[config.mk]
export PLATFORM = ihp-sg13g2
export DESIGN_NAME = snake_head_ctrl
export DESIGN_NICKNAME = d
export VERILOG_FILES = /design/src/rtl/snake_head_ctrl.sv
export SDC_FILE = /design/constraint.sdc
export NUM_CORES = 1
export LEC_CHECK = 0
export ABC_AREA = 1
export BUFFER_PORTS_ARGS = -buffer_cell sg13g2_buf_2
export CELL_PAD_IN_SITES_DETAIL_PLACEMENT = 0
export CELL_PAD_IN_SITES_GLOBAL_PLACEMENT = 2
export CORE_ASPECT_RATIO = 1.5
export CORE_MARGIN = 18
export CORE_UTILIZATION = 40
export CTS_CLUSTER_DIAMETER = 50
export DETAILED_ROUTE_END_ITERATION = 8
export GPL_ROUTABILITY_DRIVEN = 0
export PLACE_DENSITY_LB_ADDON = 0.1
export SYNTH_ARGS = -nofsm -noshare
export SYNTH_HDL_FRONTEND = slang
export SYNTH_SLANG_ARGS = --single-unit
[constraint.sdc]
create_clock -name clk -period 2.43 [get_ports clk]
set_input_delay 0.1215 -clock clk [delete_from_list [all_inputs] [get_ports clk]]
set_output_delay 0.1215 -clock clk [all_outputs]
set_load 0.05 [all_outputs]
[src/rtl/snake_head_ctrl.sv]
// rtl/snake_head_ctrl.sv - snake head position tracker with toroidal wrap and reversal filter
//
// Ports:
//   clk        system clock, rising edge
//   rst        asynchronous active-high reset
//   en         game running; 0 freezes movement and the tick counter
//   dir_valid  one-cycle strobe qualifying dir_req
//   dir_req    requested direction (0 up, 1 down, 2 left, 3 right)
//   num        registered head index row*COLS+col
//   row        registered head row
//   col        registered head column
//   dir        direction applied on the last move
//   step       one-cycle pulse in the cycle a new position first appears
module snake_head_ctrl #(
    parameter int ROWS      = 23,
    parameter int COLS      = 31,
    parameter int STEP_DIV  = 25_000_000,
    parameter int START_ROW = 11,
    parameter int START_COL = 15
) (
    input  logic        clk,
    input  logic        rst,
    input  logic        en,
    input  logic        dir_valid,
    input  logic [1:0]  dir_req,
    output logic [13:0] num,
    output logic [6:0]  row,
    output logic [6:0]  col,
    output logic [1:0]  dir,
    output logic        step
);

    localparam int CW = (STEP_DIV > 2) ? $clog2(STEP_DIV) : 1;

    localparam logic [1:0] DIR_UP    = 2'd0;
    localparam logic [1:0] DIR_DOWN  = 2'd1;
    localparam logic [1:0] DIR_LEFT  = 2'd2;
    localparam logic [1:0] DIR_RIGHT = 2'd3;

    localparam logic [CW-1:0] CNT_LAST  = CW'(STEP_DIV - 1);
    localparam logic [6:0]    ROW_LAST  = 7'(ROWS - 1);
    localparam logic [6:0]    COL_LAST  = 7'(COLS - 1);
    localparam logic [6:0]    ROW_START = 7'(START_ROW);
    localparam logic [6:0]    COL_START = 7'(START_COL);
    localparam logic [13:0]   NUM_START = 14'(START_ROW * COLS + START_COL);
    localparam logic [13:0]   D_ROW     = 14'(COLS);
    localparam logic [13:0]   D_HWRAP   = 14'(COLS - 1);
    localparam logic [13:0]   D_VWRAP   = 14'((ROWS - 1) * COLS);

    logic [CW-1:0] cnt;
    logic [1:0]    pend;
    logic [1:0]    pend_n;
    logic          accept;
    logic          terminal;
    logic          move;
    logic [6:0]    row_n;
    logic [6:0]    col_n;
    logic [13:0]   num_n;

    // Up/down and left/right differ only in bit 0, so the opposite of the
    // applied direction is dir ^ 1.
    assign accept   = dir_valid && (dir_req != (dir ^ 2'b01));
    assign pend_n   = accept ? dir_req : pend;
    assign terminal = (cnt == CNT_LAST);
    // The run/idle mode is en itself: a move needs en high in the
    // terminal-count cycle, so an en fall there leaves the counter parked.
    assign move     = en && terminal;

    // Next position from the effective pending direction; num moves by a
    // fixed delta so it never needs a multiply.
    always_comb begin
        row_n = row;
        col_n = col;
        num_n = num;
        case (pend_n)
            DIR_UP: begin
                if (row == 7'd0) begin
                    row_n = ROW_LAST;
                    num_n = num + D_VWRAP;
                end else begin
                    row_n = row - 7'd1;
                    num_n = num - D_ROW;
                end
            end
            DIR_DOWN: begin
                if (row == ROW_LAST) begin
                    row_n = 7'd0;
                    num_n = num - D_VWRAP;
                end else begin
                    row_n = row + 7'd1;
                    num_n = num + D_ROW;
                end
            end
            DIR_LEFT: begin
                if (col == 7'd0) begin
                    col_n = COL_LAST;
                    num_n = num + D_HWRAP;
                end else begin
                    col_n = col - 7'd1;
                    num_n = num - 14'd1;
                end
            end
            default: begin
                if (col == COL_LAST) begin
                    col_n = 7'd0;
                    num_n = num - D_HWRAP;
                end else begin
                    col_n = col + 7'd1;
                    num_n = num + 14'd1;
                end
            end
        endcase
    end

    always_ff @(posedge clk or posedge rst) begin
        if (rst) begin
            cnt  <= '0;
            pend <= DIR_RIGHT;
            dir  <= DIR_RIGHT;
            row  <= ROW_START;
            col  <= COL_START;
            num  <= NUM_START;
            step <= 1'b0;
        end else begin
            pend <= pend_n;
            step <= move;
            if (en) begin
                cnt <= terminal ? '0 : cnt + CW'(1);
            end
            if (move) begin
                dir <= pend_n;
                row <= row_n;
                col <= col_n;
                num <= num_n;
            end
        end
    end

endmodule

==> metrics.txt, run 1 <==
Root Driver buf_8; fin util between 40 and 50%; core box area between 20000 and 25000 µm²; Die Wd 155.3 µm; crit path max fanout 6; number of global-route vias before repair 4952; ANT cells 0; violated checks fanout limit; DIE HEIGHT 214.9 µm; worst hold slack 0.02353 ns; Final Power 2.976 mW; Clk pwr share 46.6%; drt drc 0; Seq/Total Area, Yosys 33.28%; Hold Fails Final Rpt 0; area grow syn2layout 13.20%; Via Count between 5000 and 6000; FP Rows 47; worst path required time 2.61 ns; largest net degree at the start of global routing 17; clock-pin slew on the worst setup and hold paths about 0.03 ns; outcome complete, but fails checks; full die area 33370 µm²; CP Capture Type flop; total congestion overflow 0; Via density 6.453; worst r2r path cells 13; internal power 2.405 mW; post-route setup slack 0.4437 ns; H-tree levels 4; CP Launch Point row[0]$_DFFE_PP1P_; Post-Syn Nets 731; Inserted Clock Buffers 17; end of the critical path num[13]$_DFFE_PP0P_; buffer depth of the longest clock path 2; max_cap viols 0; Hold Buf Count CTS 0; worst hold path class in2reg; Final Non-Filler Cells 794; fin crit period 1.986 ns; Iter 0 DRT Violations about 360; Static Leakage ~750 nW; Initial DRT Pass Iterations 4; share of cells above drive strength 1 between 10% and 20%; headroom to the max-slew limit roughly 84%; DP Area 8881 µm²; WL/cell between 20 and 30 µm; Ys Warns 1; Design Area, Final ~9700 µm²; Syn Area/Cell 11.77 µm²; max-fanout violation count 1; Total Nets Final about 800; clock sinks 58; peak supply drop 0.005559 V; Comb pwr share 7.3%; Placed Cells 771; DP HPWL 17760 µm; flops & latches, synth 58; Clock Latency Late Sink 0.30 ns; ANT nets after route 0; total negative slack 0 ns; antenna violations before repair 0; Cell Area, Synth around 8500 µm²; library cells used by synthesis 30; P_sw 570.9 µW; setup bufs post-CTS 0; Post-CTS Resized 0; R2R Setup Slk 0.44 ns; first-pass GRT wire length between 30000 and 40000 µm; sequential power share approximately 46%; worst reg2reg path startpoint row[0]$_DFFE_PP1P_; Reg-to-Reg End num[13]$_DFFE_PP0P_; worst slew pin tran 0.4033 ns; IO Port Bufs 36; io pins 37; Placement Setup Slack between 0.4 and 0.5 ns; Detailed Route WL 22140 µm; Critical Path Source Type flop; CTS tree built; TAP cells 0; RSZ-0062 raised after global routing no; power density over the cells between 300 and 400 nW/µm²; Switching Share 19.18%; Starting Density 40.37%; crit path kind reg2reg; skew final 0.005296 ns; Total GRT Usage a little under a tenth; final worst path period share 81.74%; fin. max-slew vios 0; highest clock rate 0.5034 GHz; final setup fails 0; Cells after Synth roughly 730; CP arrival between 2 and 2.5 ns
==> cells by family after synthesis <==
logic type	after synthesis	share of synthesized area, %
flip-flops	58	33.28
AND/OR/NAND/NOR	389	38.19
buffers and inverters	119	8.842
AO/OA/AOI/OAI	125	13.90
XOR/XNOR	34	5.781
==> final cells by class <==
type                       count  area (µm²)
multi-input combinational    548        4941
inverter                      97       538.9
timing repair buffer          68       560.7
clock inverter                 6       32.66
clock buffer                  17       749.3
sequential                    58        2841
fill                        1377       11490
==> registers in the layout (all words and copies together) (netlist names) <==
register	count
pend	2
row	7
dir	2
cnt	25
num	14
step	1
col	7
==> cells in the final DEF, fill, tap and decap left out, types with 5 or more instances in the layout <==
master      n
dfrbpq_1   58
buf_2      37
nor2b_1    10
nand4_1    13
buf_1      31
nand3b_1    6
buf_16     16
o21ai_1    56
a22oi_1     8
nand2_2     7
inv_1      97
a21oi_1    53
nand2b_1    7
nor3_1     31
inv_2       6
nor3_2      5
xnor2_1    32
nand3_1    65
nor2_2     10
nand2_1   141
nor2_1     85
a221oi_1    5
==> power by group through the flow <==
stage | sequential [mW] | clock [mW] | combinational, mW
finish | 1.37 | 1.39 | 0.217
global route | 1.38 | 1.45 | 0.241
CTS | 1.37 | 1.41 | 0.219
detailed placement | 1.38 | 0 | 0.217
global placement | 1.38 | 0 | 0.214
floorplan | 1.38 | 0 | 0.156
==> synthesized netlist by cell type <==
master / instances / area (µm²)
nor2b_1: 10 / 90.72
nor2b_2: 1 / 12.70
nor4_1: 3 / 32.66
xor2_1: 2 / 29.03
inv_2: 6 / 43.55
nand2_1: 141 / 1023
buf_4: 2 / 29.03
a22oi_1: 8 / 86.79
nor3_1: 31 / 281.2
dfrbpq_1: 58 / 2841
nor2_1: 85 / 616.9
nand2b_1: 7 / 63.50
a21oi_1: 53 / 480.8
a221oi_1: 5 / 72.58
a21o_1: 3 / 38.10
nand4_1: 13 / 141.5
nor3_2: 5 / 81.65
nor2_2: 10 / 108.9
xnor2_1: 32 / 464.5
nor4_2: 1 / 21.77
buf_2: 5 / 45.36
and3_1: 2 / 25.40
o21ai_1: 56 / 508.0
buf_8: 2 / 47.17
nand3_1: 65 / 589.7
nand2_2: 7 / 76.20
nand3b_1: 6 / 76.20
inv_1: 91 / 495.3
buf_1: 13 / 94.35
and2_1: 2 / 18.14
==> how the worst min path moves through the flow <==
stage                           to                from  slack (ns)  cells after the start
2_1_floorplan   cnt[0]$_DFFE_PP0P_                  en        0.26                      2
3_3_place_gp    cnt[1]$_DFFE_PP0P_  cnt[1]$_DFFE_PP0P_        0.28                      1
3_5_place_dp    cnt[4]$_DFFE_PP0P_  cnt[3]$_DFFE_PP0P_        0.29                      2
4_1_cts        cnt[15]$_DFFE_PP0P_                 rst       0.007                      2
5_1_grt        cnt[15]$_DFFE_PP0P_                 rst       0.006                      2
6_report        cnt[0]$_DFFE_PP0P_                  en        0.02                      2
==> critical path, stage by stage (launching register included) <==
cell	delay (ns)
dfrbpq_1	0.21
nand2_1	0.11
nor2_1	0.12
nand2_1	0.10
nor2_1	0.14
nand3_1	0.38
inv_1	0.29
nor3_1	0.12
nand2_1	0.07
nand2_1	0.06
nand2_1	0.04
a21oi_1	0.06
nor3_1	0.11
nor2b_1	0.05
==> routing by layer <==
metal   vias up  wire length, µm  global-route usage [%]
Metal4        0             1538                  0.3985
Metal3      210             8198                   11.94
Metal5        -                0                       0
Metal1     2567                -                       -
Metal2     2347            12400                   26.61
Power figures use the tool's default switching activity.
==> inputs of run 2 (changes only) <==
--- a/config.mk
+++ b/config.mk
@@ -11,7 +11,7 @@
 export CELL_PAD_IN_SITES_GLOBAL_PLACEMENT = 2
 export CORE_ASPECT_RATIO = 1.5
 export CORE_MARGIN = 18
-export CORE_UTILIZATION = 40
+export CORE_UTILIZATION = 34
 export CTS_CLUSTER_DIAMETER = 50
 export DETAILED_ROUTE_END_ITERATION = 8
 export GPL_ROUTABILITY_DRIVEN = 0
==> constraint.sdc (replaced) <==
create_clock -name clk -period 1.69 [get_ports clk]
set_input_delay 0.0845 -clock clk [delete_from_list [all_inputs] [get_ports clk]]
set_output_delay 0.0845 -clock clk [all_outputs]
set_load 0.05 [all_outputs]
==> metrics.txt, run 2 (synthesis results as in run 1) <==
WL/cell 27.29 µm (was 27.88 µm); Initial DRT Pass Iterations 4 (unchanged); buffer depth of the longest clock path 2 (unchanged); Final Non-Filler Cells 893 (was 794); area of the multi-input gates 5046 µm² (was 4941 µm²); Placement Setup Slack 0.004766 ns (was 0.4512 ns); total congestion overflow 0 (unchanged); Via Count 5439 (was 5124); CP max stage delay 0.25 ns (was 0.38 ns); Via density 6.091 (was 6.453); TAP cells 0 (unchanged); Critical Path Source Type flop (unchanged); final setup fails 0 (unchanged); Starting Density 34.30% (was 40.37%); FP Rows 51 (was 47); clock sinks 58 (unchanged); Total Nets Final 895 (was 796); full die area 38050 µm² (was 33370 µm²); share of cells above drive strength 1 16.80% (was 10.58%); ANT nets after route 0 (unchanged); Iter 0 DRT Violations 358 (was 357); Placed Cells 843 (was 771); area grow syn2layout 24.80% (was 13.20%); most frequent cells in the layout nand2_1, buf_1, inv_1, nor2_1, nand3_1 (was nand2_1, inv_1, nor2_1, nand3_1, dfrbpq_1); Die Wd 165.4 µm (was 155.3 µm); Fill cells 1658 (was 1377); DP Area 9442 µm² (was 8881 µm²); power density over the cells 405.5 nW/µm² (was 308.0 nW/µm²); largest net degree at the start of global routing 17 (unchanged); highest clock rate 0.6324 GHz (was 0.5034 GHz); worst reg2reg path startpoint dir[1]$_DFFE_PP1P_ (was row[0]$_DFFE_PP1P_); IO Port Bufs 36 (unchanged); sequential power share 45.6% (was 46.1%); CP arrival 1.77 ns (was 2.16 ns); Top reg by flops cnt (unchanged); worst r2r path cells 12 (was 13); Inserted Clock Buffers 17 (unchanged); DIE HEIGHT 230.1 µm (was 214.9 µm); post-route setup slack 0.1088 ns (was 0.4437 ns); Root Driver buf_8 (unchanged); max-fanout violation count 1 (unchanged); slowest CP cell o21ai_1 (was nand3_1); CTS tree built (unchanged); fin util 42.80% (was 45.69%); R2R Setup Slk 0.11 ns (was 0.44 ns); CP Capture Type flop (unchanged); RSZ-0062 raised after global routing yes (was no); ANT cells 0 (unchanged); Static Leakage 924.9 nW (was 748.4 nW); commonest non-fill, non-tap cell in the layout nand2_1 (unchanged); fin. max-slew vios 0 (unchanged); crit path kind reg2reg (unchanged); DP HPWL 19670 µm (was 17760 µm); drt drc 0 (unchanged); most numerous cell on the critical path nand2_1 (unchanged); headroom to the max-slew limit 88.47% (was 83.92%); number of global-route vias before repair 5304 (was 4952); max_cap viols 0 (unchanged); violated checks fanout limit (unchanged); Reg-to-Reg End num[3]$_DFFE_PP0P_ (was num[13]$_DFFE_PP0P_); biggest regs cnt: 25 flops, num: 14 flops (unchanged); peak supply drop 0.007081 V (was 0.005559 V); clock-pin slew on the worst setup and hold paths 0.03 ns (about the same); final worst path period share 93.56% (was 81.74%); Design Area, Final 10650 µm² (was 9663 µm²); antenna violations before repair 0 (unchanged); max FFs per register 25 (unchanged); critical-path cell list xor2_1 -> nand2_1 -> nand2_2 -> o21ai_1 -> nor2_2 -> buf_1 -> nand2_1 -> nand2_1 -> nand2_1 -> nand4_1 -> nand2_1 -> nand2_1 (was nand2_1 -> nor2_1 -> nand2_1 -> nor2_1 -> nand3_1 -> inv_1 -> nor3_1 -> nand2_1 -> nand2_1 -> nand2_1 -> a21oi_1 -> nor3_1 -> nor2b_1); outcome complete, but fails checks (unchanged); H-tree levels 4 (unchanged); worst slew pin tran 0.2891 ns (was 0.4033 ns); crit path max fanout 8 (was 6); Comb pwr share 8.0% (was 7.3%); Switching Share 19.36% (was 19.18%); io pins 37 (unchanged); Total GRT Usage 8.939% (was 9.284%); first-pass GRT wire length 37220 µm (was 34010 µm); Hold Fails Final Rpt 0 (unchanged); core box area 24890 µm² (was 21150 µm²); skew final 0.01796 ns (was 0.005296 ns); worst path required time 1.88 ns (was 2.61 ns); Clock Latency Late Sink 0.30 ns (about the same); P_sw 836.5 µW (was 570.9 µW); fin crit period 1.581 ns (was 1.986 ns); Detailed Route WL 24370 µm (was 22140 µm); worst hold path class in2async (was in2reg); Seq. cell area 2854 µm² (was 2841 µm²); internal power 3.483 mW (was 2.405 mW); Clk pwr share 46.4% (was 46.6%)
run 2: per-layer routing:
metal | global-route usage, % | vias to the layer above | wire length [µm]
Metal5 | 0 | - | 0
Metal1 | - | 2772 | -
Metal4 | 0.2727 | 0 | 1209
Metal2 | 24.71 | 2486 | 13790
Metal3 | 12.12 | 181 | 9372
run 2: power by group through the flow:
stage,clock [mW],sequential [mW],combinational (mW)
after global placement,0,1.98,0.325
final,2.00,1.97,0.344
after floorplan,0,1.98,0.224
after global routing,2.11,1.98,0.388
after CTS,2.03,1.97,0.332
after detailed placement,0,1.99,0.329
run 2: timing repair:
item,4_1_cts,5_1_grt
gates cloned,0,0
hold buffers,1,0
setup buffers,0,26
pin swaps,0,21
endpoints found under the setup margin,1,20
gates resized for setup,1,53
endpoints found under the hold margin,1,0
run 2: critical path, delay by kind of cell, from the launching register on:
family,cells,cell delay (ns)
buffers and inverters,1,0.08
flip-flops,1,0.18
AND/OR/NAND/NOR,9,0.85
AO/OA/AOI/OAI,1,0.25
XOR/XNOR,1,0.10
run 2: how the worst max path moves through the flow:
stage	startpoint	endpoint	slack (ns)
floorplan	row[2]$_DFFE_PP0P_	num[7]$_DFFE_PP0P_	0.16
global placement	num[1]$_DFFE_PP0P_	num[13]$_DFFE_PP0P_	0.03
detailed placement	num[1]$_DFFE_PP0P_	num[13]$_DFFE_PP0P_	0.005
CTS	num[2]$_DFFE_PP1P_	num[7]$_DFFE_PP0P_	0.04
global route	num[1]$_DFFE_PP0P_	num[7]$_DFFE_PP0P_	-0.04
finish	dir[1]$_DFFE_PP1P_	num[3]$_DFFE_PP0P_	0.11
run 2: layout make-up:
class | count | share of cell area [%]
multi-input cells | 548 | 47.36
flip-flops and latches | 58 | 26.79
repair buffers | 167 | 13.25
clock buffers | 17 | 7.033
inverters | 97 | 5.262
clock inverters | 6 | 0.3065
run 2: per-stage QoR:
step	TNS (ns)	hold WS, ns	power, mW
3_5_place_dp	0	0.2730	2.315
3_3_place_gp	0	0.2723	2.309
2_1_floorplan	0	0.2226	2.201
4_1_cts	0	0.01899	4.334
5_1_grt	-0.1983	0.03134	4.479
6_report	0	0.03418	4.320
==> inputs of run 3 (changes only) <==
--- a/config.mk
+++ b/config.mk
@@ -6,14 +6,14 @@
 export NUM_CORES = 1
 export LEC_CHECK = 0
 export ABC_AREA = 1
-export BUFFER_PORTS_ARGS = -buffer_cell sg13g2_buf_2
 export CELL_PAD_IN_SITES_DETAIL_PLACEMENT = 0
 export CELL_PAD_IN_SITES_GLOBAL_PLACEMENT = 2
 export CORE_ASPECT_RATIO = 1.5
 export CORE_MARGIN = 18
-export CORE_UTILIZATION = 34
+export CORE_UTILIZATION = 35
 export CTS_CLUSTER_DIAMETER = 50
 export DETAILED_ROUTE_END_ITERATION = 8
+export DONT_BUFFER_PORTS = 1
 export GPL_ROUTABILITY_DRIVEN = 0
 export PLACE_DENSITY_LB_ADDON = 0.1
 export SYNTH_ARGS = -nofsm -noshare
==> metrics.txt, run 3 (synthesis results as in run 1) <==
outcome complete, but fails checks (unchanged); violated checks fanout limit (unchanged); antenna violations before repair 0 (unchanged); first-pass GRT wire length 36590 µm (was 37220 µm); Total Nets Final 883 (was 895); Inserted Clock Buffers 17 (unchanged); Top reg by flops cnt (unchanged); max-fanout violation count 1 (unchanged); final setup fails 0 (unchanged); clock-pin slew on the worst setup and hold paths 0.03 ns (about the same); worst path required time 1.86 ns (was 1.88 ns); Starting Density 35.51% (was 34.30%); Seq. cell area 2849 µm² (was 2854 µm²); DIE HEIGHT 227.3 µm (was 230.1 µm); Static Leakage 881.3 nW (was 924.9 nW); final worst path period share 95.38% (was 93.56%); CP max stage delay 0.19 ns (was 0.25 ns); IO Port Bufs 0 (was 36); Reg-to-Reg End cnt[4]$_DFFE_PP0P_ (was num[3]$_DFFE_PP0P_); Total GRT Usage 8.989% (was 8.939%); DP HPWL 19360 µm (was 19670 µm); biggest regs cnt: 25 flops, num: 14 flops (unchanged); clock sinks 58 (unchanged); max_cap viols 0 (unchanged); peak supply drop 0.008660 V (was 0.007081 V); Detailed Route WL 24330 µm (was 24370 µm); Worst path top cell family by delay buffers and inverters (was simple AND/OR/NAND/NOR gates); Critical Path Source Type flop (unchanged); most numerous cell on the critical path buf_1 (was nand2_1); Design Area, Final 10450 µm² (was 10650 µm²); RSZ-0062 raised after global routing yes (unchanged); core box area 24040 µm² (was 24890 µm²); Clock Latency Late Sink 0.29 ns (was 0.30 ns); Die Wd 163.5 µm (was 165.4 µm); worst hold path class in2async (unchanged); total negative slack 0 ns (unchanged); TAP cells 0 (unchanged); FP Rows 50 (was 51); DP Area 9126 µm² (was 9442 µm²); Hold Fails Final Rpt 0 (unchanged); number of global-route vias before repair 5092 (was 5304); area grow syn2layout 22.47% (was 24.80%); buffer depth of the longest clock path 2 (unchanged); WL/cell 27.62 µm (was 27.29 µm); CP Capture Type flop (unchanged); crit path kind reg2reg (unchanged); worst reg2reg path startpoint cnt[3]$_DFFE_PP0P_ (was dir[1]$_DFFE_PP1P_); H-tree levels 4 (unchanged); Initial DRT Pass Iterations 5 (was 4); worst r2r path cells 20 (was 12); CTS tree built (unchanged); most frequent cells in the layout buf_1, nand2_1, inv_1, nor2_1, nand3_1 (was nand2_1, buf_1, inv_1, nor2_1, nand3_1); total congestion overflow 0 (unchanged); Via Count 5522 (was 5439); largest net degree at the start of global routing 17 (unchanged); area of the multi-input gates 5037 µm² (was 5046 µm²); fin util 43.49% (was 42.80%); fin crit period 1.612 ns (was 1.581 ns); Fill cells 1597 (was 1658); R2R Setup Slk 0.08 ns (was 0.11 ns); Via density 6.268 (was 6.091); CP Launch Point cnt[3]$_DFFE_PP0P_ (was dir[1]$_DFFE_PP1P_); power density over the cells 425.0 nW/µm² (was 405.5 nW/µm²); Root Driver buf_8 (unchanged); highest clock rate 0.6204 GHz (was 0.6324 GHz); share of cells above drive strength 1 11.12% (was 16.80%); Buf/Inv on CP 18 (was 1); crit path max fanout 2 (was 8); CP arrival 1.78 ns (was 1.77 ns); fin. max-slew vios 0 (unchanged); drt drc 0 (unchanged); full die area 37160 µm² (was 38050 µm²); worst hold slack 0.05730 ns (was 0.03418 ns); ANT nets after route 0 (unchanged); commonest non-fill, non-tap cell in the layout buf_1 (was nand2_1); headroom to the max-slew limit 86.21% (was 88.47%); io pins 37 (unchanged); max FFs per register 25 (unchanged); slowest CP cell dfrbpq_2 (was o21ai_1); Iter 0 DRT Violations 390 (was 358); critical-path cell list buf_1 -> buf_1 -> buf_1 -> buf_1 -> buf_1 -> buf_1 -> buf_1 -> buf_1 -> buf_1 -> buf_1 -> buf_1 -> buf_1 -> buf_1 -> buf_1 -> buf_1 -> buf_1 -> buf_1 -> buf_1 -> nand2_1 -> a21oi_1 (was xor2_1 -> nand2_1 -> nand2_2 -> o21ai_1 -> nor2_2 -> buf_1 -> nand2_1 -> nand2_1 -> nand2_1 -> nand4_1 -> nand2_1 -> nand2_1); ANT cells 0 (unchanged); worst slew pin tran 0.3457 ns (was 0.2891 ns); skew final 0.007564 ns (was 0.01796 ns)
==> run 3: worst max path at each step <==
stage,depth (start not counted),to
finish,20,cnt[4]$_DFFE_PP0P_
global route,20,cnt[4]$_DFFE_PP0P_
global placement,13,num[11]$_DFFE_PP0P_
floorplan,13,num[7]$_DFFE_PP0P_
detailed placement,13,num[11]$_DFFE_PP0P_
CTS,13,num[11]$_DFFE_PP0P_
==> run 3: stage by stage <==
step | power (mW) | setup WS, ns | cells
2_1_floorplan | 2.201 | 0.1611 | 725
3_3_place_gp | 2.306 | -0.1327 | 806
3_5_place_dp | 2.314 | -0.07286 | 806
4_1_cts | 4.338 | 0.001178 | 831
5_1_grt | 4.606 | -0.06894 | 881
6_report | 4.443 | 0.07815 | 881
==> run 3: where the power goes <==
group          switching [mW]  internal (mW)
sequential             0.0510           1.93
clock                   0.577           1.42
combinational           0.260          0.198
==> run 3: repair_timing <==
action	CTS	global route
resized for setup	3	34
gates cloned	0	0
hold buffers	2	0
setup buffers	0	51
pin swaps	1	21
setup endpoints to repair	3	31
hold endpoints to repair	4	0
==> run 3: worst register-to-register path: cells and delay by family, from the launching register on <==
family                 cells  stage delay [ns]
AND/OR/NAND/NOR            1             0.05
buffers and inverters     18             1.18
flip-flops                 1             0.19
AO/OA/AOI/OAI              1             0.07
==> run 3: layout make-up <==
cell class	instances	area share, %
multi-input cells	548	48.18
flip-flops and latches	58	27.25
repair buffers	155	11.84
clock buffers	17	7.168
inverters	97	5.259
clock inverters	6	0.3124
==> run 3: metal layers <==
metal   wire, µm  part of all wire, %  track usage (%)  vias up
Metal1         -                    -                -     2734
Metal2     13540                   56            24.85     2572
Metal3      9349                   38            12.28      212
Metal4      1420                  5.8           0.2065        4
Metal5        21                0.086                0        -
